===== config.mk =====
export PLATFORM = ihp-sg13g2
export DESIGN_NAME = alu_flag_commit
export DESIGN_NICKNAME = d
export VERILOG_FILES = /design/src/rtl/alu_flag_commit_pkg.sv /design/src/rtl/alu_flag_commit_flag_merge.sv /design/src/rtl/alu_flag_commit.sv
export SDC_FILE = /design/constraint.sdc
export NUM_CORES = 1
export LEC_CHECK = 0
export BUFFER_PORTS_ARGS = -buffer_cell sg13g2_buf_2
export CORE_UTILIZATION = 54
export CTS_CLUSTER_SIZE = 8
export DETAILED_ROUTE_END_ITERATION = 7
export PLACE_DENSITY = 0.82
export SYNTH_ARGS = -nofsm -noshare
export SYNTH_HDL_FRONTEND = slang
export SYNTH_SLANG_ARGS = --single-unit

===== constraint.sdc =====
create_clock -name clk -period 1.13 [get_ports clk]
set_clock_uncertainty 0.05 [all_clocks]
set_input_delay 0.113 -clock clk [delete_from_list [all_inputs] [get_ports clk]]
set_output_delay 0.113 -clock clk [all_outputs]
set_load 0.03 [all_outputs]

===== src/rtl/alu_flag_commit_pkg.sv =====
// -----------------------------------------------------------------------------
// alu_flag_commit_pkg
// Shared definitions for the EX->WB flag commit stage:
//   - datapath / flag-vector / CR geometry
//   - XER bit indices and ALU flag-vector (D) bit positions
//   - wb_slot_t: everything the WB slot carries for one instruction
// All vectors are big-endian: bit 0 is the most significant bit.
// -----------------------------------------------------------------------------
package alu_flag_commit_pkg;

  // Geometry
  localparam int ARCH_W = 32;  // datapath width
  localparam int D_W    = 8;   // ALU flag vector width
  localparam int CRF_N  = 8;   // number of CR fields
  localparam int CRF_W  = 4;   // bits per CR field {LT,GT,EQ,SO}
  localparam int RD_W   = 5;   // GPR index width
  localparam int CRFD_W = 3;   // CR field index width

  // XER bit indices
  localparam int XER_SO = 0;
  localparam int XER_OV = 1;
  localparam int XER_CA = 2;

  // ALU flag vector D = {CA, OV, LT0, GT0, EQ0, LTx, GTx, EQx}
  localparam int D_CA  = 0;
  localparam int D_OV  = 1;
  localparam int D_CR0 = 2;  // first of three CR0 condition bits
  localparam int D_CRX = 5;  // first of three compare condition bits
  localparam int CR3_W = 3;  // LT/GT/EQ part of a CR field

  // One instruction held in the WB slot
  typedef struct packed {
    logic              valid;
    logic [0:ARCH_W-1] c;
    logic [0:D_W-1]    d;
    logic [0:RD_W-1]   rd;
    logic              gpr_we;
    logic              ca_we;
    logic              ov_we;
    logic              cr0_we;
    logic              crx_we;
    logic [0:CRFD_W-1] crfd;
    logic              mtxer;
    logic              mtcrf;
    logic [0:CRF_N-1]  crm;
  } wb_slot_t;

  // True when a valid slot will change XER or CR on its commit edge.
  function automatic logic slot_writes_flags(wb_slot_t s);
    return s.valid & (s.ca_we | s.ov_we | s.cr0_we | s.crx_we | s.mtxer | s.mtcrf);
  endfunction

endpackage


===== src/rtl/alu_flag_commit_flag_merge.sv =====
// -----------------------------------------------------------------------------
// alu_flag_commit_flag_merge
// Combinational merge of one WB slot into the architectural XER and CR.
// This is the single definition of merge priority, shared by the commit
// path and the ALU bypass path.
//
// Ports (big-endian vectors):
//   valid             in  slot holds a real instruction (else pass-through)
//   d[0:7]            in  ALU flag vector {CA,OV,CR0_3,CRX_3}
//   ca_we/ov_we       in  XER[CA] / XER[OV]+sticky SO update
//   cr0_we/crx_we     in  CR field 0 / CR field crfd update
//   crfd[0:2]         in  compare target field
//   mtxer/mtcrf       in  move-to XER / move-to CR fields selected by crm
//   crm[0:7]          in  mtcrf field mask, bit i selects field i
//   c[0:31]           in  mtxer/mtcrf source data
//   xer/cr[0:31]      in  current architectural values
//   xer_next/cr_next  out values after this slot commits
//
// Priority, lowest to highest:
//   XER: ca/ov flag writes, then mtxer replaces the whole register.
//   CR : cr0 write, then crx write (wins on field 0), then mtcrf on
//        masked fields.
//   The SO bit written into CR fields is the final post-commit XER[SO].
// -----------------------------------------------------------------------------
module alu_flag_commit_flag_merge
  import alu_flag_commit_pkg::*;
(
  input  logic              valid,
  input  logic [0:D_W-1]    d,
  input  logic              ca_we,
  input  logic              ov_we,
  input  logic              cr0_we,
  input  logic              crx_we,
  input  logic [0:CRFD_W-1] crfd,
  input  logic              mtxer,
  input  logic              mtcrf,
  input  logic [0:CRF_N-1]  crm,
  input  logic [0:ARCH_W-1] c,
  input  logic [0:ARCH_W-1] xer,
  input  logic [0:ARCH_W-1] cr,
  output logic [0:ARCH_W-1] xer_next,
  output logic [0:ARCH_W-1] cr_next
);

  logic so_new;

  always_comb begin
    // NOTE: every output gets a default before any conditional update, so no
    // path through the block leaves a value unassigned (no latch).
    xer_next = xer;
    cr_next  = cr;
    so_new   = xer[XER_SO];

    if (valid) begin
      // XER flag updates; SO is sticky and only set here.
      if (ca_we) begin
        xer_next[XER_CA] = d[D_CA];
      end
      if (ov_we) begin
        xer_next[XER_OV] = d[D_OV];
        xer_next[XER_SO] = xer[XER_SO] | d[D_OV];
      end
      // mtxer replaces the register outright, including clearing SO.
      if (mtxer) begin
        xer_next = c;
      end
      so_new = xer_next[XER_SO];

      if (cr0_we) begin
        cr_next[0 +: CRF_W] = {d[D_CR0 +: CR3_W], so_new};
      end
      // Applied after cr0 so a compare into field 0 wins.
      if (crx_we) begin
        cr_next[CRF_W*int'(crfd) +: CRF_W] = {d[D_CRX +: CR3_W], so_new};
      end
      // mtcrf has the last word on every field it selects.
      if (mtcrf) begin
        for (int n = 0; n < CRF_N; n++) begin
          if (crm[n]) begin
            cr_next[CRF_W*n +: CRF_W] = c[CRF_W*n +: CRF_W];
          end
        end
      end
    end
  end

endmodule


===== src/rtl/alu_flag_commit.sv =====
// -----------------------------------------------------------------------------
// alu_flag_commit
// EX->WB stage directly downstream of the ALU. Registers the ALU result and
// flag vector, commits flags / mtxer / mtcrf data into the architectural XER
// and CR, drives GPR writeback, and feeds XER/CR back to the ALU.
//
// Configuration macro: ALU_FLAG_BYPASS_EN
//   defined   : XERrd/CRrd show the merged post-commit view of the WB slot;
//               flag_hazard is tied low.
//   undefined : XERrd/CRrd show the architectural registers; flag_hazard is
//               raised while the WB slot holds a pending XER/CR write.
//
// Ports (big-endian vectors):
//   clk, rst                    clock, synchronous active-high reset
//   ex_valid                    EX slot holds a real instruction
//   ex_C[0:31]                  ALU result; mtxer/mtcrf source data
//   ex_D[0:7]                   ALU flags {CA,OV,LT0,GT0,EQ0,LTx,GTx,EQx}
//   ex_rd[0:4], ex_gpr_we       GPR destination and write enable
//   ex_ca_we, ex_ov_we          XER flag update enables
//   ex_cr0_we, ex_crx_we        CR field 0 / compare field update enables
//   ex_crfd[0:2]                compare target field
//   ex_mtxer, ex_mtcrf          move-to XER / CR
//   ex_crm[0:7]                 mtcrf field mask
//   stall                       hold WB slot (beats flush)
//   flush                       kill the instruction in EX
//   wb_valid, wb_C, wb_rd       WB slot contents
//   wb_gpr_we                   GPR write strobe
//   XERrd, CRrd                 XER / CR view for the ALU and branch unit
//   flag_hazard                 EX must stall for a pending XER/CR write
// -----------------------------------------------------------------------------
module alu_flag_commit
  import alu_flag_commit_pkg::*;
(
  input  logic              clk,
  input  logic              rst,
  input  logic              ex_valid,
  input  logic [0:ARCH_W-1] ex_C,
  input  logic [0:D_W-1]    ex_D,
  input  logic [0:RD_W-1]   ex_rd,
  input  logic              ex_gpr_we,
  input  logic              ex_ca_we,
  input  logic              ex_ov_we,
  input  logic              ex_cr0_we,
  input  logic              ex_crx_we,
  input  logic [0:CRFD_W-1] ex_crfd,
  input  logic              ex_mtxer,
  input  logic              ex_mtcrf,
  input  logic [0:CRF_N-1]  ex_crm,
  input  logic              stall,
  input  logic              flush,
  output logic              wb_valid,
  output logic [0:ARCH_W-1] wb_C,
  output logic [0:RD_W-1]   wb_rd,
  output logic              wb_gpr_we,
  output logic [0:ARCH_W-1] XERrd,
  output logic [0:ARCH_W-1] CRrd,
  output logic              flag_hazard
);

  wb_slot_t          ex_slot;
  wb_slot_t          wb_q;
  logic [0:ARCH_W-1] xer_q;
  logic [0:ARCH_W-1] cr_q;
  logic [0:ARCH_W-1] xer_next;
  logic [0:ARCH_W-1] cr_next;

  assign ex_slot = '{
    valid:  ex_valid,
    c:      ex_C,
    d:      ex_D,
    rd:     ex_rd,
    gpr_we: ex_gpr_we,
    ca_we:  ex_ca_we,
    ov_we:  ex_ov_we,
    cr0_we: ex_cr0_we,
    crx_we: ex_crx_we,
    crfd:   ex_crfd,
    mtxer:  ex_mtxer,
    mtcrf:  ex_mtcrf,
    crm:    ex_crm
  };

  // Post-commit view of the current WB slot; a pass-through when the slot
  // is empty, so it can drive the arch registers unconditionally.
  alu_flag_commit_flag_merge u_flag_merge (
    .valid    (wb_q.valid),
    .d        (wb_q.d),
    .ca_we    (wb_q.ca_we),
    .ov_we    (wb_q.ov_we),
    .cr0_we   (wb_q.cr0_we),
    .crx_we   (wb_q.crx_we),
    .crfd     (wb_q.crfd),
    .mtxer    (wb_q.mtxer),
    .mtcrf    (wb_q.mtcrf),
    .crm      (wb_q.crm),
    .c        (wb_q.c),
    .xer      (xer_q),
    .cr       (cr_q),
    .xer_next (xer_next),
    .cr_next  (cr_next)
  );

  // NOTE: state registers use non-blocking assignments so every register
  // samples the pre-edge values of the others, independent of statement order.
  always_ff @(posedge clk) begin
    if (rst) begin
      // NOTE: the whole slot, data fields included, is reset because wb_C and
      // wb_rd are visible outputs with a defined reset value; a pure datapath
      // register that is never observed before being written need not be.
      wb_q  <= '0;
      xer_q <= '0;
      cr_q  <= '0;
    end else if (!stall) begin
      // The slot commits on the edge it leaves WB. A stalled slot stays put
      // and does not commit, so each instruction commits exactly once.
      xer_q <= xer_next;
      cr_q  <= cr_next;
      if (flush) begin
        wb_q.valid <= 1'b0;
      end else begin
        wb_q <= ex_slot;
      end
    end
  end

  assign wb_valid  = wb_q.valid;
  assign wb_C      = wb_q.c;
  assign wb_rd     = wb_q.rd;
  assign wb_gpr_we = wb_q.valid & wb_q.gpr_we;

`ifdef ALU_FLAG_BYPASS_EN
  // The ALU sees flags as if the WB slot had already committed, so a
  // dependent instruction can issue back-to-back.
  assign XERrd       = xer_next;
  assign CRrd        = cr_next;
  assign flag_hazard = 1'b0;
`else
  // The ALU sees only committed state; EX must wait one cycle behind a
  // slot that still has an XER/CR write outstanding.
  assign XERrd       = xer_q;
  assign CRrd        = cr_q;
  assign flag_hazard = slot_writes_flags(wb_q);
`endif

endmodule


===== ihp-sg13g2_excerpts/config.mk =====
# Some lines of ihp-sg13g2/config.mk
# A value set with ?= is a default, which the design's own settings replace.
export DONT_USE_CELLS += \
sg13g2_lgcp_1 \
sg13g2_sighold \
sg13g2_slgcp_1 \
sg13g2_dfrbp_2
export IO_PLACER_V ?= Metal2
export IO_PLACER_H ?= Metal3
export CORE_MARGIN ?= 17.5
export PLACE_DENSITY ?= 0.65
export MIN_ROUTING_LAYER    ?= Metal2
export MAX_ROUTING_LAYER    ?= Metal5

===== ihp-sg13g2_excerpts/tech.lef =====
# Some lines of ihp-sg13g2/lef/sg13g2_tech.lef
LAYER Metal2
  TYPE ROUTING ;
  DIRECTION VERTICAL ;
  PITCH 0.48 ;
  WIDTH 0.20 ;
END Metal2
LAYER Metal3
  TYPE ROUTING ;
  DIRECTION HORIZONTAL ;
  PITCH 0.42 ;
  WIDTH 0.20 ;
END Metal3
LAYER Metal4
  TYPE ROUTING ;
  DIRECTION VERTICAL ;
  PITCH 0.48 ;
  WIDTH 0.20 ;
END Metal4
LAYER Metal5
  TYPE ROUTING ;
  DIRECTION HORIZONTAL ;
  PITCH 0.42 ;
  WIDTH 0.20 ;
END Metal5
# Some lines of ihp-sg13g2/lef/sg13g2_stdcell.lef
SITE CoreSite
  CLASS CORE ;
  SIZE 0.48 BY 3.78 ;
END CoreSite

===== ihp-sg13g2_excerpts/setRC.tcl =====
# Some lines of ihp-sg13g2/setRC.tcl
# kohm/um and pF/um, for estimates until the routed wires are extracted.
set_layer_rc -layer Metal2 -resistance 2.53519E-03 -capacitance 1.69121E-04
set_layer_rc -layer Metal3 -resistance 1.54329E-03 -capacitance 1.82832E-04
set_layer_rc -layer Metal4 -resistance 6.31424E-04 -capacitance 1.66454E-04
set_layer_rc -layer Metal5 -resistance 6.84051E-04 -capacitance 8.57431E-05
set_wire_rc -signal -resistance 2.07259E-03 -capacitance 1.73072E-04
set_wire_rc -clock -resistance 2.48603E-03 -capacitance 1.44812E-04

===== ihp-sg13g2_excerpts/cells.lib =====
/* Excerpt of the cell library that the flow read, with its values unchanged. It holds, for a
   selection of cell families, the type with the most total area after synthesis of the first run.
   Some cells of the worst setup path after layout of the first run are included. Delay tables are
   given for some arcs of that path. Everything else is left out. */
/* ihp-sg13g2/lib/sg13g2_stdcell_typ_1p20V_25C.lib */
library (sg13g2_stdcell_typ_1p20V_25C) {
  delay_model : table_lookup;
  capacitive_load_unit (1,pf);
  leakage_power_unit : "1pW";
  time_unit : "1ns";
  voltage_unit : "1V";
  input_threshold_pct_fall : 50;
  input_threshold_pct_rise : 50;
  nom_temperature : 25;
  nom_voltage : 1.2;
  output_threshold_pct_fall : 50;
  output_threshold_pct_rise : 50;
  slew_lower_threshold_pct_fall : 20;
  slew_lower_threshold_pct_rise : 20;
  slew_upper_threshold_pct_fall : 80;
  slew_upper_threshold_pct_rise : 80;
  operating_conditions (sg13g2_stdcell_typ_1p20V_25C) {
    process : 1;
    temperature : 25;
    voltage : 1.2;
  }
  lu_table_template (TIMING_DELAY_7x7ds1) {
    variable_1 : input_net_transition;
    variable_2 : total_output_net_capacitance;
  }
  cell (sg13g2_a21oi_1) {
    area : 9.072;
    cell_leakage_power : 114.477;
    pin (Y) {
      direction : "output";
      function : "!((A1*A2)+B1)";
      max_capacitance : 0.3;
    }
    pin (A1) {
      direction : "input";
      capacitance : 0.00301392;
    }
    pin (A2) {
      direction : "input";
      capacitance : 0.00304949;
    }
    pin (B1) {
      direction : "input";
      capacitance : 0.00287829;
    }
  }
  cell (sg13g2_a21oi_2) {
    area : 14.5152;
    pin (Y) {
      direction : "output";
      function : "!((A1*A2)+B1)";
      max_capacitance : 0.6;
      timing () {
        related_pin : "A1";
        timing_sense : negative_unate;
        timing_type : combinational;
        cell_fall (TIMING_DELAY_7x7ds1) {
          index_1 ("0.0186, 0.0966, 0.174, 0.3294, 0.6408, 1.263, 2.5074");
          index_2 ("0.001, 0.0468, 0.078, 0.1296, 0.216, 0.36, 0.6");
          values ( \
            "0.0360945, 0.133629, 0.197825, 0.303535, 0.480483, 0.774502, 1.26474", \
            "0.0637239, 0.17566, 0.240317, 0.346135, 0.522742, 0.817585, 1.30751", \
            "0.0806653, 0.212489, 0.280869, 0.38807, 0.564745, 0.85905, 1.34941", \
            "0.103948, 0.270867, 0.350547, 0.467041, 0.647822, 0.942339, 1.43191", \
            "0.136403, 0.357858, 0.45845, 0.598073, 0.801582, 1.10925, 1.60085", \
            "0.179835, 0.48178, 0.614215, 0.795996, 1.04603, 1.40259, 1.93011", \
            "0.237309, 0.647697, 0.831107, 1.07427, 1.40553, 1.85557, 2.48591" \
          );
        }
      }
    }
    pin (A1) {
      direction : "input";
      capacitance : 0.00581304;
    }
    pin (A2) {
      direction : "input";
      capacitance : 0.00608028;
    }
    pin (B1) {
      direction : "input";
      capacitance : 0.00564011;
    }
  }
  cell (sg13g2_buf_1) {
    area : 7.2576;
    cell_leakage_power : 110.317;
    pin (X) {
      direction : "output";
      function : "A";
      max_capacitance : 0.3;
    }
    pin (A) {
      direction : "input";
      capacitance : 0.00226339;
    }
  }
  cell (sg13g2_buf_8) {
    area : 23.5872;
    pin (X) {
      direction : "output";
      function : "A";
      max_capacitance : 2.4;
      timing () {
        related_pin : "A";
        timing_sense : positive_unate;
        timing_type : combinational;
        cell_fall (TIMING_DELAY_7x7ds1) {
          index_1 ("0.0186, 0.0966, 0.174, 0.3294, 0.6408, 1.263, 2.5074");
          index_2 ("0.001, 0.1872, 0.312, 0.5184, 0.864, 1.44, 2.4");
          values ( \
            "0.0630408, 0.128584, 0.164302, 0.222447, 0.319423, 0.480942, 0.749679", \
            "0.100198, 0.166951, 0.202729, 0.260967, 0.357986, 0.519298, 0.787991", \
            "0.124937, 0.193854, 0.229647, 0.287936, 0.384826, 0.546217, 0.814808", \
            "0.160674, 0.234479, 0.270332, 0.328381, 0.425315, 0.58644, 0.855168", \
            "0.209615, 0.292884, 0.329405, 0.386781, 0.483137, 0.643491, 0.912004", \
            "0.270826, 0.368124, 0.405768, 0.465241, 0.5607, 0.720198, 0.98756", \
            "0.347584, 0.465706, 0.509064, 0.569767, 0.666411, 0.82741, 1.09411" \
          );
        }
      }
    }
    pin (A) {
      direction : "input";
      capacitance : 0.00856578;
    }
  }
  cell (sg13g2_dfrbpq_1) {
    area : 48.9888;
    cell_leakage_power : 510.516;
    pin (Q) {
      direction : "output";
      function : "IQ";
      max_capacitance : 0.3;
    }
    pin (CLK) {
      direction : "input";
      capacitance : 0.00276968;
    }
    pin (D) {
      direction : "input";
      capacitance : 0.00141962;
    }
    pin (RESET_B) {
      direction : "input";
      capacitance : 0.00508666;
    }
    ff (IQ,IQN) {
      clear : "RESET_B'";
      clocked_on : "CLK";
      next_state : "D";
    }
  }
  cell (sg13g2_nand2_1) {
    area : 7.2576;
    cell_leakage_power : 81.2456;
    pin (Y) {
      direction : "output";
      function : "!(A*B)";
      max_capacitance : 0.3;
    }
    pin (A) {
      direction : "input";
      capacitance : 0.00288593;
    }
    pin (B) {
      direction : "input";
      capacitance : 0.00297812;
    }
  }
}

# == Use of the excerpt's cells after synthesis of the first run ==
# synth_cells_by_type
cell,count,total_area_um2
dfrbpq_1,128,6270.6
nand2_1,216,1567.6
a21oi_1,129,1170.3
buf_1,66,479.0
buf_8,8,188.7
types not in the excerpt (24),188,1939.6
all cells,735,11615.8

# == Worst setup path after layout of the first run, arc by arc ==
# Loads are pin plus wire capacitance. Wire resistance can move a delay away from a plain table lookup.
# layout_launch
kind,flip-flop to output port
launch_clk_at_ns,0.3620
# layout_arcs
cell,arc,edge_in_out,input_wire_delay_ns,input_slew_ns,fanout,load_pF,cell_delay_ns,out_arrival_ns
dfrbpq_2,CLK -> Q,rise -> fall,0.0000,0.0244,5,0.0282,0.2064,0.5684
buf_8,A -> X,fall -> fall,0.0004,0.0557,6,0.0374,0.0933,0.6621
nor4_2,D -> Y,fall -> rise,0.0006,0.0297,1,0.0162,0.1579,0.8206
a21oi_2,A1 -> Y,rise -> fall,0.0003,0.1914,1,0.0048,0.0946,0.9155
buf_4,A -> X,fall -> fall,0.0000,0.0624,1,0.0372,0.1083,1.0238
# layout_capture
t_arrival_ns,1.0247
t_required_ns,0.9670
setup_slack_ns,-0.0577

==> results of run 1 <==
[what timing repair did]
| item | CTS | global route |
|---|---|---|
| hold buffers | 65 | 0 |
| resized for setup | 10 | 19 |
| setup endpoints to repair | 4 | 55 |
| setup buffers | 2 | 1 |
| pin swaps | 3 | 6 |
| endpoints found under the hold margin | 64 | 0 |
[cell families (layout without fill, tap and decap cells)]
kind of cell / count (synthesis) / after routing / synth area share, %
AND/OR/NAND/NOR: 317 / 317 / 21.9
flip-flops: 128 / 128 / 54.0
buffers and inverters: 108 / 386 / 8.67
other: 1 / 128 / 0.0625
AO/OA/AOI/OAI: 181 / 181 / 15.4
[cell type report]
type | count | area [um^2] | share of cell area, %
timing repair buffer | 325 | 3600 | 21.5
clock buffer | 49 | 1500 | 8.98
multi-input combinational | 498 | 4380 | 26.1
sequential | 128 | 6290 | 37.5
inverter | 12 | 65.3 | 0.390
tie | 128 | 929 | 5.54
[routing by layer]
| metal | wire length [um] | global-route usage [%] | vias to the layer above | share of wire [%] |
|---|---|---|---|---|
| Metal1 | - | - | 3212 | - |
| Metal3 | 12900 | 18.2 | 308 | 41 |
| Metal5 | 4 | 0 | - | 0.013 |
| Metal2 | 16300 | 33.3 | 2936 | 52 |
| Metal4 | 2000 | 0.543 | 4 | 6.4 |
[flip-flops by register name, indices dropped and copies added (netlist names)]
name / flops
CRrd: 32
XERrd: 32
wb_C: 32
wb_q: 26
wb_rd: 5
wb_valid: 1
[synth_stat cells, types with 3 or more instances]
master    instances
inv_1            12
o21ai_1          18
nor4_1            4
nor2b_2           3
a21o_1           18
nand2_1         216
buf_2            14
and2_1           10
or2_1             9
a221oi_1         15
dfrbpq_1        128
a21oi_1         129
buf_1            66
buf_8             8
or3_1             4
nand2b_1         10
buf_4             7
nor2_1           14
nand2_2           4
nand3_1           7
nor3_1           12
nor2b_1           5
nand4_1          16
[metrics by stage]
stage | setup slack [ns] | instances
after detailed placement | -0.0176 | 1023
after global placement | 0.0341 | 1023
after CTS | -0.00537 | 1139
final | -0.0577 | 1140
after global routing | -0.0989 | 1140
after floorplan | 0.0476 | 862
[how the worst max path moves through the flow]
stage | endpoint | startpoint | cells after the start
after floorplan | XERrd[19]$_SDFFE_PP0P_ | wb_valid$_SDFFE_PP0N_ | 7
after global placement | CRrd[0]$_SDFFE_PP0P_ | wb_q[11]$_SDFFE_PP0P_ | 5
after global routing | flag_hazard | wb_q[8]$_SDFFE_PP0P_ | 4
after detailed placement | CRrd[0]$_SDFFE_PP0P_ | wb_q[11]$_SDFFE_PP0P_ | 5
after CTS | flag_hazard | wb_q[8]$_SDFFE_PP0P_ | 4
final | flag_hazard | wb_q[8]$_SDFFE_PP0P_ | 4
[worst reg2reg max path, delay by kind of cell (launching register included)]
family / cells / stage delay (ns)
simple gates: 1 / 0.15
flops: 1 / 0.19
buf+inv: 2 / 0.29
compound gates: 2 / 0.31
[report_power, final]
part | internal (W) | switching, W
combinational | 0.000349 | 0.000391
sequential | 0.00627 | 0.0000822
clock | 0.00419 | 0.00173
==> summary.txt, run 1 <==
Global route
  – First-pass GRT wire length: 47000 um
  – Initial antenna violation count: 0
  – Gr usage total: 12.6%
  – GRT overflow: 0
  – Number of global-route vias before repair: 6472
  – Pin count of the biggest net entering global routing: 17

STA
  – Rel. slew slack: 91.7%
  – RSZ-0062 raised after global routing: yes
  – Fin Setup TNS: -0.0577 ns
  – Final slew viol count: 0
  – Max-fanout violation count: 1
  – Achievable Freq: 0.842 GHz
  – Final period utilization: 105%
  – Worst-Margin Slew: 0.208 ns
  – Final setup viols: 1
  – Final Hold Slack: 0.00514 ns
  – Slack of the critical path: -0.0577 ns
  – Tmin final: 1.19 ns
  – Final hold vios: 0

Route
  – Vias per cell: 5.67
  – Routed WL per cell: 27.3 um
  – Vias: 6460
  – Initial DRC count: 591
  – Post-route ant nets: 0
  – Residual DRC: 0
  – Routed wire length: 31200 um
  – First-pass detailed-route iteration total: 6

Setup path
  – CP top delay family: flip-flops
  – CP Max Fanout: 6
  – Worst r2r path cells: 5
  – Crit end category: output port
  – Worst EP arrival: 1.02 ns
  – Slowest library cell on the worst path: dfrbpq_2
  – Worst setup SP type: register
  – FF-to-FF End: CRrd[29]$_SDFFE_PP0P_
  – CP cell instances: buf_8 > nor4_2 > a21oi_2 > buf_4
  – R2R setup slack: 0.03 ns
  – Crit path largest cell delay: 0.21 ns
  – Crit path kind: register to output port
  – Number of buffers and inverters on the critical path: 2
  – RR Startpoint: wb_valid$_SDFFE_PP0N_
  – Worst endpoint required time: 0.97 ns

Min path
  – Worst hold path type: primary input to register
  – WHS Endpoint: CRrd[11]$_SDFFE_PP0P_
  – Worst hold stages: 3
  – Hold path start: rst

Clock network
  – CTS max path bufs: 3
  – Clock Latency Late Sink: approximately 0.36 ns
  – Clock transition at path regs: 0.02 ns
  – CTS tree: built
  – CTS Buf Count: 49
  – H-tree levels: 5
  – Root Buffer: buf_8
  – Clock sinks: between 100 and 150

Power
  – PD cells: just under 800 mW/mm^2
  – Total Power: 0.0130 W
  – Maximum vdd ir drop: 9270 uV
  – P_leak: 414 nW

Cells and area
  – Commonest non-fill, non-tap cell in the layout: nand2_1
  – Share of cells above drive strength 1: 25.2%
  – Synth-to-layout area growth: 44.3%
  – Commonest non-fill, non-tap cells in the layout: 212 x nand2_1, 189 x buf_2, 128 x tiehi
  – Final Core Density: 79.7%
  – Fillcell total: between 800 and 900
  – Layout Nets: approximately 1200
  – Ant. Diodes: 0
  – Fin area: roughly 0.017 mm^2

Place
  – GP Congestion: between 0.5 and 0.6
  – DP Area: 0.0140 mm^2
  – Port bufs: 171
  – Post-DP HPWL: ~22000 um

Yosys
  – Share of the synthesized area in the top cell type: 54.0%
  – Yosys reg bits: 128
  – Main synth FF type: dfrbpq_1
  – Cell Area, Synth: between 0.01 and 0.015 mm^2
  – Yosys top cell by area: dfrbpq_1
  – Syn_area_per_cell: 15.8 um^2
  – Synth warn: 1
  – Area contributors post-synth: dfrbpq_1 54%, nand2_1 13%, a21oi_1 10%
  – Yosys cell types: 29
  – Gate Count Post-Synth: 735
  – Seq/Total Area, Yosys: 54.0%

Die
  – Number of placement rows: 38
  – Tapcell Cnt: 0
  – Die W: approximately 180 um
  – Io pins: 172
  – Core ar.: 0.0210 mm^2
  – Initial Util: 55.2%
  – Height of the die: 182 um
  – Die area: 0.0330 mm^2

Status
  – Failing checks: fanout limit, setup timing
  – Outcome: finished with violations

Run
  – Number of max-cap violations: 0
Power figures use the tool's default switching activity.
==> inputs of run 2 (changes only) <==
--- a/config.mk
+++ b/config.mk
@@ -6,10 +6,12 @@
 export NUM_CORES = 1
 export LEC_CHECK = 0
 export BUFFER_PORTS_ARGS = -buffer_cell sg13g2_buf_2
+export CAP_MARGIN = 10
 export CORE_UTILIZATION = 54
 export CTS_CLUSTER_SIZE = 8
 export DETAILED_ROUTE_END_ITERATION = 7
 export PLACE_DENSITY = 0.82
+export RECOVER_POWER = 25
 export SYNTH_ARGS = -nofsm -noshare
 export SYNTH_HDL_FRONTEND = slang
 export SYNTH_SLANG_ARGS = --single-unit
==> run 2 against run 1 <==
Compared with the run above:
- the flow still finishes with violations (fanout limit, setup timing)
- critical path depth is the same
- core utilization shrank 0.52 points
- count of clock-buffer cells in the layout is the same
- critical endpoint unchanged
==> summary.txt, run 2 (synthesized netlist as in run 1, its figures left out) <==
Min path
  – Worst hold path type: primary input to register

STA
  – Achievable Freq: 0.843 GHz (+0.14%)
  – Final Hold Slack: 0.0729 ns (+0.0677 ns)
  – RSZ-0062 raised after global routing: yes
  – Final period utilization: 105% (-0.15 points)
  – Max-fanout violation count: 1 (unchanged)
  – Worst-Margin Slew: 0.302 ns (+0.0947 ns)
  – Tmin final: 1.19 ns (-0.00172 ns)
  – Final slew viol count: 0 (unchanged)
  – Rel. slew slack: 87.9% (-3.8 points)
  – Final setup viols: 1 (unchanged)
  – Slack of the critical path: -0.0559 ns (+0.00172 ns)
  – Final hold vios: 0 (unchanged)

Die
  – Io pins: 172 (unchanged)
  – Number of placement rows: 38 (unchanged)
  – Tapcell Cnt: 0 (unchanged)
  – Height of the die: 182 um (unchanged)
  – Die area: 0.0330 mm^2 (unchanged)
  – Core ar.: 0.0210 mm^2 (unchanged)
  – Initial Util: 55.2% (unchanged)
  – Die W: 182 um (unchanged)

Cells and area
  – Synth-to-layout area growth: 43.3%
  – Commonest non-fill, non-tap cells in the layout: 212 x nand2_1, 183 x buf_2, 128 x tiehi
  – Layout Nets: 1210 (unchanged)
  – Fin cells: 1140 (unchanged)
  – Ant. Diodes: 0 (unchanged)
  – Share of cells above drive strength 1: 24.1% (-1.1 points)
  – Commonest non-fill, non-tap cell in the layout: nand2_1

Global route
  – GRT overflow: 0 (unchanged)
  – Initial antenna violation count: 0 (unchanged)
  – First-pass GRT wire length: 47000 um (unchanged)
  – Gr usage total: 12.6% (unchanged)
  – Pin count of the biggest net entering global routing: 17 (unchanged)
  – Number of global-route vias before repair: 6472 (unchanged)

Clock network
  – Root Buffer: buf_8
  – H-tree levels: 5 (unchanged)
  – CTS max path bufs: 3 (unchanged)
  – CTS tree: built
  – CTS Buf Count: 49 (unchanged)
  – Clock transition at path regs: 0.02 ns (about the same)
  – Clock sinks: 128 (unchanged)
  – Clock Latency Late Sink: 0.36 ns (about the same)

Route
  – Initial DRC count: 600 (+1.5%)
  – Vias: 6474 (+0.22%)
  – Vias per cell: 5.68 (+0.22%)
  – First-pass detailed-route iteration total: 5 (-1)
  – Post-route ant nets: 0 (unchanged)
  – Routed WL per cell: 27.4 um (+0.10%)
  – Residual DRC: 0 (unchanged)
  – Routed wire length: 31200 um (+0.10%)

Setup path
  – Crit path kind: register to output port
  – Crit end category: output port
  – Crit path largest cell delay: 0.21 ns (about the same)
  – FF-to-FF End: CRrd[25]$_SDFFE_PP0P_
  – Worst endpoint required time: 0.97 ns (about the same)
  – Slowest library cell on the worst path: dfrbpq_2
  – R2R setup slack: 0.02 ns (about the same)
  – CP Max Fanout: 6 (unchanged)
  – CP cell instances: buf_8 > nor4_2 > a21oi_2 > buf_4
  – RR Startpoint: wb_q[11]$_SDFFE_PP0P_
  – Worst r2r path cells: 5 (unchanged)
  – Worst setup SP type: register
  – Critical path endpoint: flag_hazard
  – Crit path from: wb_q[8]$_SDFFE_PP0P_
  – Worst EP arrival: 1.02 ns (about the same)

Place
  – Port bufs: 171 (unchanged)
  – GP Congestion: 0.520 (unchanged)
  – Placed cells: 1023 (unchanged)
  – Post-DP HPWL: 21800 um (unchanged)

Power
  – P_leak: 416 nW (+0.32%)
  – Maximum vdd ir drop: 9310 uV (+0.41%)
  – PD cells: 780 mW/mm^2 (+0.46%)

Status
  – Failing checks: fanout limit, setup timing
  – Outcome: finished with violations

Run
  – Number of max-cap violations: 0 (unchanged)
run 2: changes by cell type in the layout (fill, tap and decap cells not counted):
cell | before | now
buf_8 | 49 | 43
buf_2 | 189 | 183
buf_1 | 49 | 61
run 2: repair_timing:
| item | CTS | global route |
|---|---|---|
| pin swaps | 3 | 6 |
| hold endpoints to repair | 64 | 0 |
| resized for setup | 10 | 19 |
| setup buffers | 2 | 1 |
| hold buffers | 65 | 0 |
| setup endpoints to repair | 4 | 55 |
run 2: routing by layer:
metal   GRT usage (%)  wire length [um]  up-vias
Metal1              -                 -     3210
Metal2           33.3             16300     2961
Metal3           18.2             13000      301
Metal4          0.543              1890        2
Metal5              0                 4        -
run 2: metrics by stage:
stage / total power (W) / TNS (ns) / util, % / instance area [um^2] / worst slack (ns)
global placement: 0.00693 / 0 / 66.8 / 14000 / 0.0341
floorplan: 0.00670 / 0 / - / 12500 / 0.0476
detailed placement: 0.00694 / -0.0378 / 66.8 / 14000 / -0.0176
CTS: 0.0129 / -0.00537 / 79.3 / 16700 / -0.00537
global route: 0.0133 / -0.165 / 79.2 / 16600 / -0.0989
finish: 0.0130 / -0.0559 / 79.2 / 16600 / -0.0559
run 2: critical path, delay by kind of cell (launching register included):
kind                   cells  cell delay, ns
AO/OA/AOI/OAI              1            0.09
buffers and inverters      2            0.20
flip-flops                 1            0.21
AND/OR/NAND/NOR            1            0.16
run 2: final cells by class:
| class | instances | area (um^2) |
|---|---|---|
| Sequential cell | 128 | 6290 |
| Multi-Input combinational cell | 498 | 4380 |
| Clock buffer | 49 | 1500 |
| Inverter | 12 | 65.3 |
| Tie cell | 128 | 929 |
| Timing Repair Buffer | 325 | 3490 |
| Fill cell | 822 | 4380 |
run 2: worst min path at each step:
| stage | from | end | slack, ns | depth (start not counted) |
|---|---|---|---|---|
| global route | rst | CRrd[11]$_SDFFE_PP0P_ | 0.1 | 3 |
| CTS | flush | wb_C[19]$_SDFFE_PP0P_ | 0.005 | 5 |
| global placement | CRrd[16]$_SDFFE_PP0P_ | CRrd[16]$_SDFFE_PP0P_ | 0.23 | 2 |
| floorplan | ex_C[0] | wb_C[0]$_SDFFE_PP0P_ | 0.17 | 2 |
| finish | rst | CRrd[11]$_SDFFE_PP0P_ | 0.07 | 3 |
| detailed placement | CRrd[18]$_SDFFE_PP0P_ | CRrd[18]$_SDFFE_PP0P_ | 0.23 | 2 |
run 2: report_power, final:
part | internal, W | switching, W | total (W)
logic | 0.000330 | 0.000388 | 0.000718
registers | 0.00627 | 0.0000823 | 0.00635
clock network | 0.00419 | 0.00173 | 0.00592
total | 0.0108 | 0.00220 | 0.0130
==> inputs of run 3 (changes only) <==
--- a/config.mk
+++ b/config.mk
@@ -7,10 +7,10 @@
 export LEC_CHECK = 0
 export BUFFER_PORTS_ARGS = -buffer_cell sg13g2_buf_2
 export CAP_MARGIN = 10
-export CORE_UTILIZATION = 54
+export CORE_UTILIZATION = 49
 export CTS_CLUSTER_SIZE = 8
 export DETAILED_ROUTE_END_ITERATION = 7
-export PLACE_DENSITY = 0.82
+export PLACE_DENSITY = 0.78
 export RECOVER_POWER = 25
 export SYNTH_ARGS = -nofsm -noshare
 export SYNTH_HDL_FRONTEND = slang
==> constraint.sdc (replaced) <==
create_clock -name clk -period 1 [get_ports clk]
set_clock_uncertainty 0.05 [all_clocks]
set_input_delay 0.1 -clock clk [delete_from_list [all_inputs] [get_ports clk]]
set_output_delay 0.1 -clock clk [all_outputs]
set_load 0.03 [all_outputs]
==> run 3 against run 2 <==
Compared with the run above:
- the run still ends with fanout limit, setup timing unresolved
- non-clock buffer count up 51
- die area grew 8.2%
- first-iteration DRC count shrank 30%
- clock power is 13% higher
- highest routed layer unchanged
- flip-flop and latch count stayed put
- critical path depth is 3 higher
- power rose by 14%
==> summary.txt, run 3 (synthesized netlist as in run 1, its figures left out) <==
Place
  – Post-DP HPWL: 22000 um (+1.3%)
  – DP Area: 0.0143 mm^2 (+2.1%)
  – Setup WS pre-CTS: -0.127 ns (-0.109 ns)
  – Port bufs: 171 (unchanged)
  – GP Congestion: 0.525 (+0.92%)

Route
  – Initial DRC count: 419 (-30%)
  – Routed WL per cell: 26.3 um (-4.0%)
  – Residual DRC: 0 (unchanged)
  – Vias per cell: 5.53 (-2.6%)
  – Vias: 6600 (+1.9%)
  – Routed wire length: 31300 um (+0.50%)
  – Post-route ant nets: 0 (unchanged)
  – First-pass detailed-route iteration total: 5 (unchanged)

STA
  – RSZ-0062 raised after global routing: yes
  – Final slew viol count: 0 (unchanged)
  – Max-fanout violation count: 1 (unchanged)
  – Final period utilization: 115%
  – Achievable Freq: 0.867 GHz
  – Final Hold Slack: 0.0304 ns (-0.0424 ns)
  – Worst-Margin Slew: 0.238 ns (-0.0644 ns)
  – Final setup viols: 62 (+61)
  – Final hold vios: 0 (unchanged)
  – Rel. slew slack: 90.5% (+2.6 points)
  – Slack of the critical path: -0.154 ns (-0.0981 ns)
  – Tmin final: ~1.2 ns

Die
  – Die W: 189 um (+4.0%)
  – Initial Util: 50.0% (-5.2 points)
  – Height of the die: 189 um (+4.0%)
  – Core ar.: 0.0232 mm^2 (+10%)
  – Io pins: 172 (unchanged)
  – Die area: 0.0357 mm^2 (+8.2%)
  – Tapcell Cnt: 0 (unchanged)
  – Number of placement rows: 40 (+5.3%)

Setup path
  – R2R setup slack: -0.15 ns (-0.17 ns)
  – Crit path kind: register to register
  – Worst EP arrival: 1.35 ns (+0.33 ns)
  – Worst setup SP type: register
  – Worst endpoint required time: 1.19 ns (+0.22 ns)
  – Crit end category: register
  – CP Max Fanout: 6 (unchanged)

Global route
  – Initial antenna violation count: 0 (unchanged)
  – Metal2 GRT Util: 29.3% (-4.0 points)
  – First-pass GRT wire length: 46600 um (-0.69%)
  – Metal3 usage in global routing: 17.5% (-0.78 points)
  – Gr usage total: 11.4% (-1.2 points)
  – Number of global-route vias before repair: 6553 (+1.3%)
  – Metal4 Track Usage GR: 0.200% (-0.34 points)
  – GRT overflow: 0 (unchanged)
  – Pin count of the biggest net entering global routing: 17 (unchanged)
  – GR peak layer: Metal2

Min path
  – Worst hold path type: primary input to register

Cells and area
  – Ant. Diodes: 0 (unchanged)
  – Share of cells above drive strength 1: 30.8% (+6.6 points)
  – Layout Nets: 1261 (+4.2%)
  – Synth-to-layout area growth: 51.7%
  – Fin area: 0.0176 mm^2 (+5.9%)
  – Commonest non-fill, non-tap cells in the layout: 199 x buf_2, 184 x nand2_1, 128 x tiehi
  – Commonest non-fill, non-tap cell in the layout: buf_2

Power
  – Total Power: 0.0147 W (+14%)
  – P_leak: 512 nW (+23%)
  – Maximum vdd ir drop: 17600 uV (+89%)
  – PD cells: 837 mW/mm^2 (+7.2%)

Run
  – Number of max-cap violations: 0 (unchanged)

Clock network
  – Clock transition at path regs: 0.03 ns (about the same)
  – Clock sinks: 128 (unchanged)
  – Clock Latency Late Sink: 0.37 ns (about the same)
  – CTS tree: built
  – CTS Buf Count: 49 (unchanged)
  – H-tree levels: 5 (unchanged)
  – Root Buffer: buf_8
  – CTS max path bufs: 3 (unchanged)

Status
  – Outcome: finished with violations
  – Failing checks: fanout limit, setup timing
[run 3: metrics by stage]
step	utilization, %	setup TNS (ns)	instances
6_report	75.9	-3.75	1193
3_5_place_dp	61.8	-3.78	1056
5_1_grt	75.9	-6.93	1193
4_1_cts	74.2	-2.33	1182
3_3_place_gp	61.8	-2.02	1056
2_1_floorplan	-	0	862
[run 3: area by class of cell]
class	count	area [um^2]
clock buffers	51	1520
fillers	934	5600
inverters	12	65.3
multi-input cells	498	4650
flip-flops and latches	128	6280
tie cells	128	929
repair buffers	376	4180
[run 3: worst paths after layout]
kind,start,endpoint,cells after the start
worst max-delay path,wb_q[13]$_SDFFE_PP0P_,CRrd[1]$_SDFFE_PP0P_,7
worst min-delay path,rst,wb_q[27]$_SDFFE_PP0P_,3
worst max register to register,wb_q[13]$_SDFFE_PP0P_,CRrd[1]$_SDFFE_PP0P_,7
worst min register to register,CRrd[16]$_SDFFE_PP0P_,CRrd[16]$_SDFFE_PP0P_,2
[run 3: metal layers]
| metal | wire length (um) | part of all wire (%) | vias to the layer above |
|---|---|---|---|
| Metal5 | 3 | 0.0096 | - |
| Metal1 | - | - | 3324 |
| Metal4 | 1630 | 5.2 | 2 |
| Metal3 | 13200 | 42 | 251 |
| Metal2 | 16500 | 53 | 3023 |
[run 3: where the power goes]
group	total, W	switching (W)	internal, W
Combinational	0.000880	0.000453	0.000426
Clock	0.00669	0.00193	0.00476
Sequential	0.00718	0.0000953	0.00708
Total	0.0147	0.00248	0.0123
[run 3: critical path, stage by stage (launching register included)]
cell      delay [ns]
dfrbpq_2        0.19
buf_2           0.11
nor2b_2         0.17
a221oi_1        0.10
buf_2           0.13
buf_1           0.09
o21ai_1         0.12
o21ai_1         0.07
[run 3: what timing repair did]
action / in CTS / in global routing
hold buffers: 65 / 1
gates resized for setup: 45 / 76
pin swaps: 8 / 38
setup endpoints to repair: 63 / 70
cloned: 0 / 0
setup buffers: 10 / 12
endpoints found under the hold margin: 64 / 1
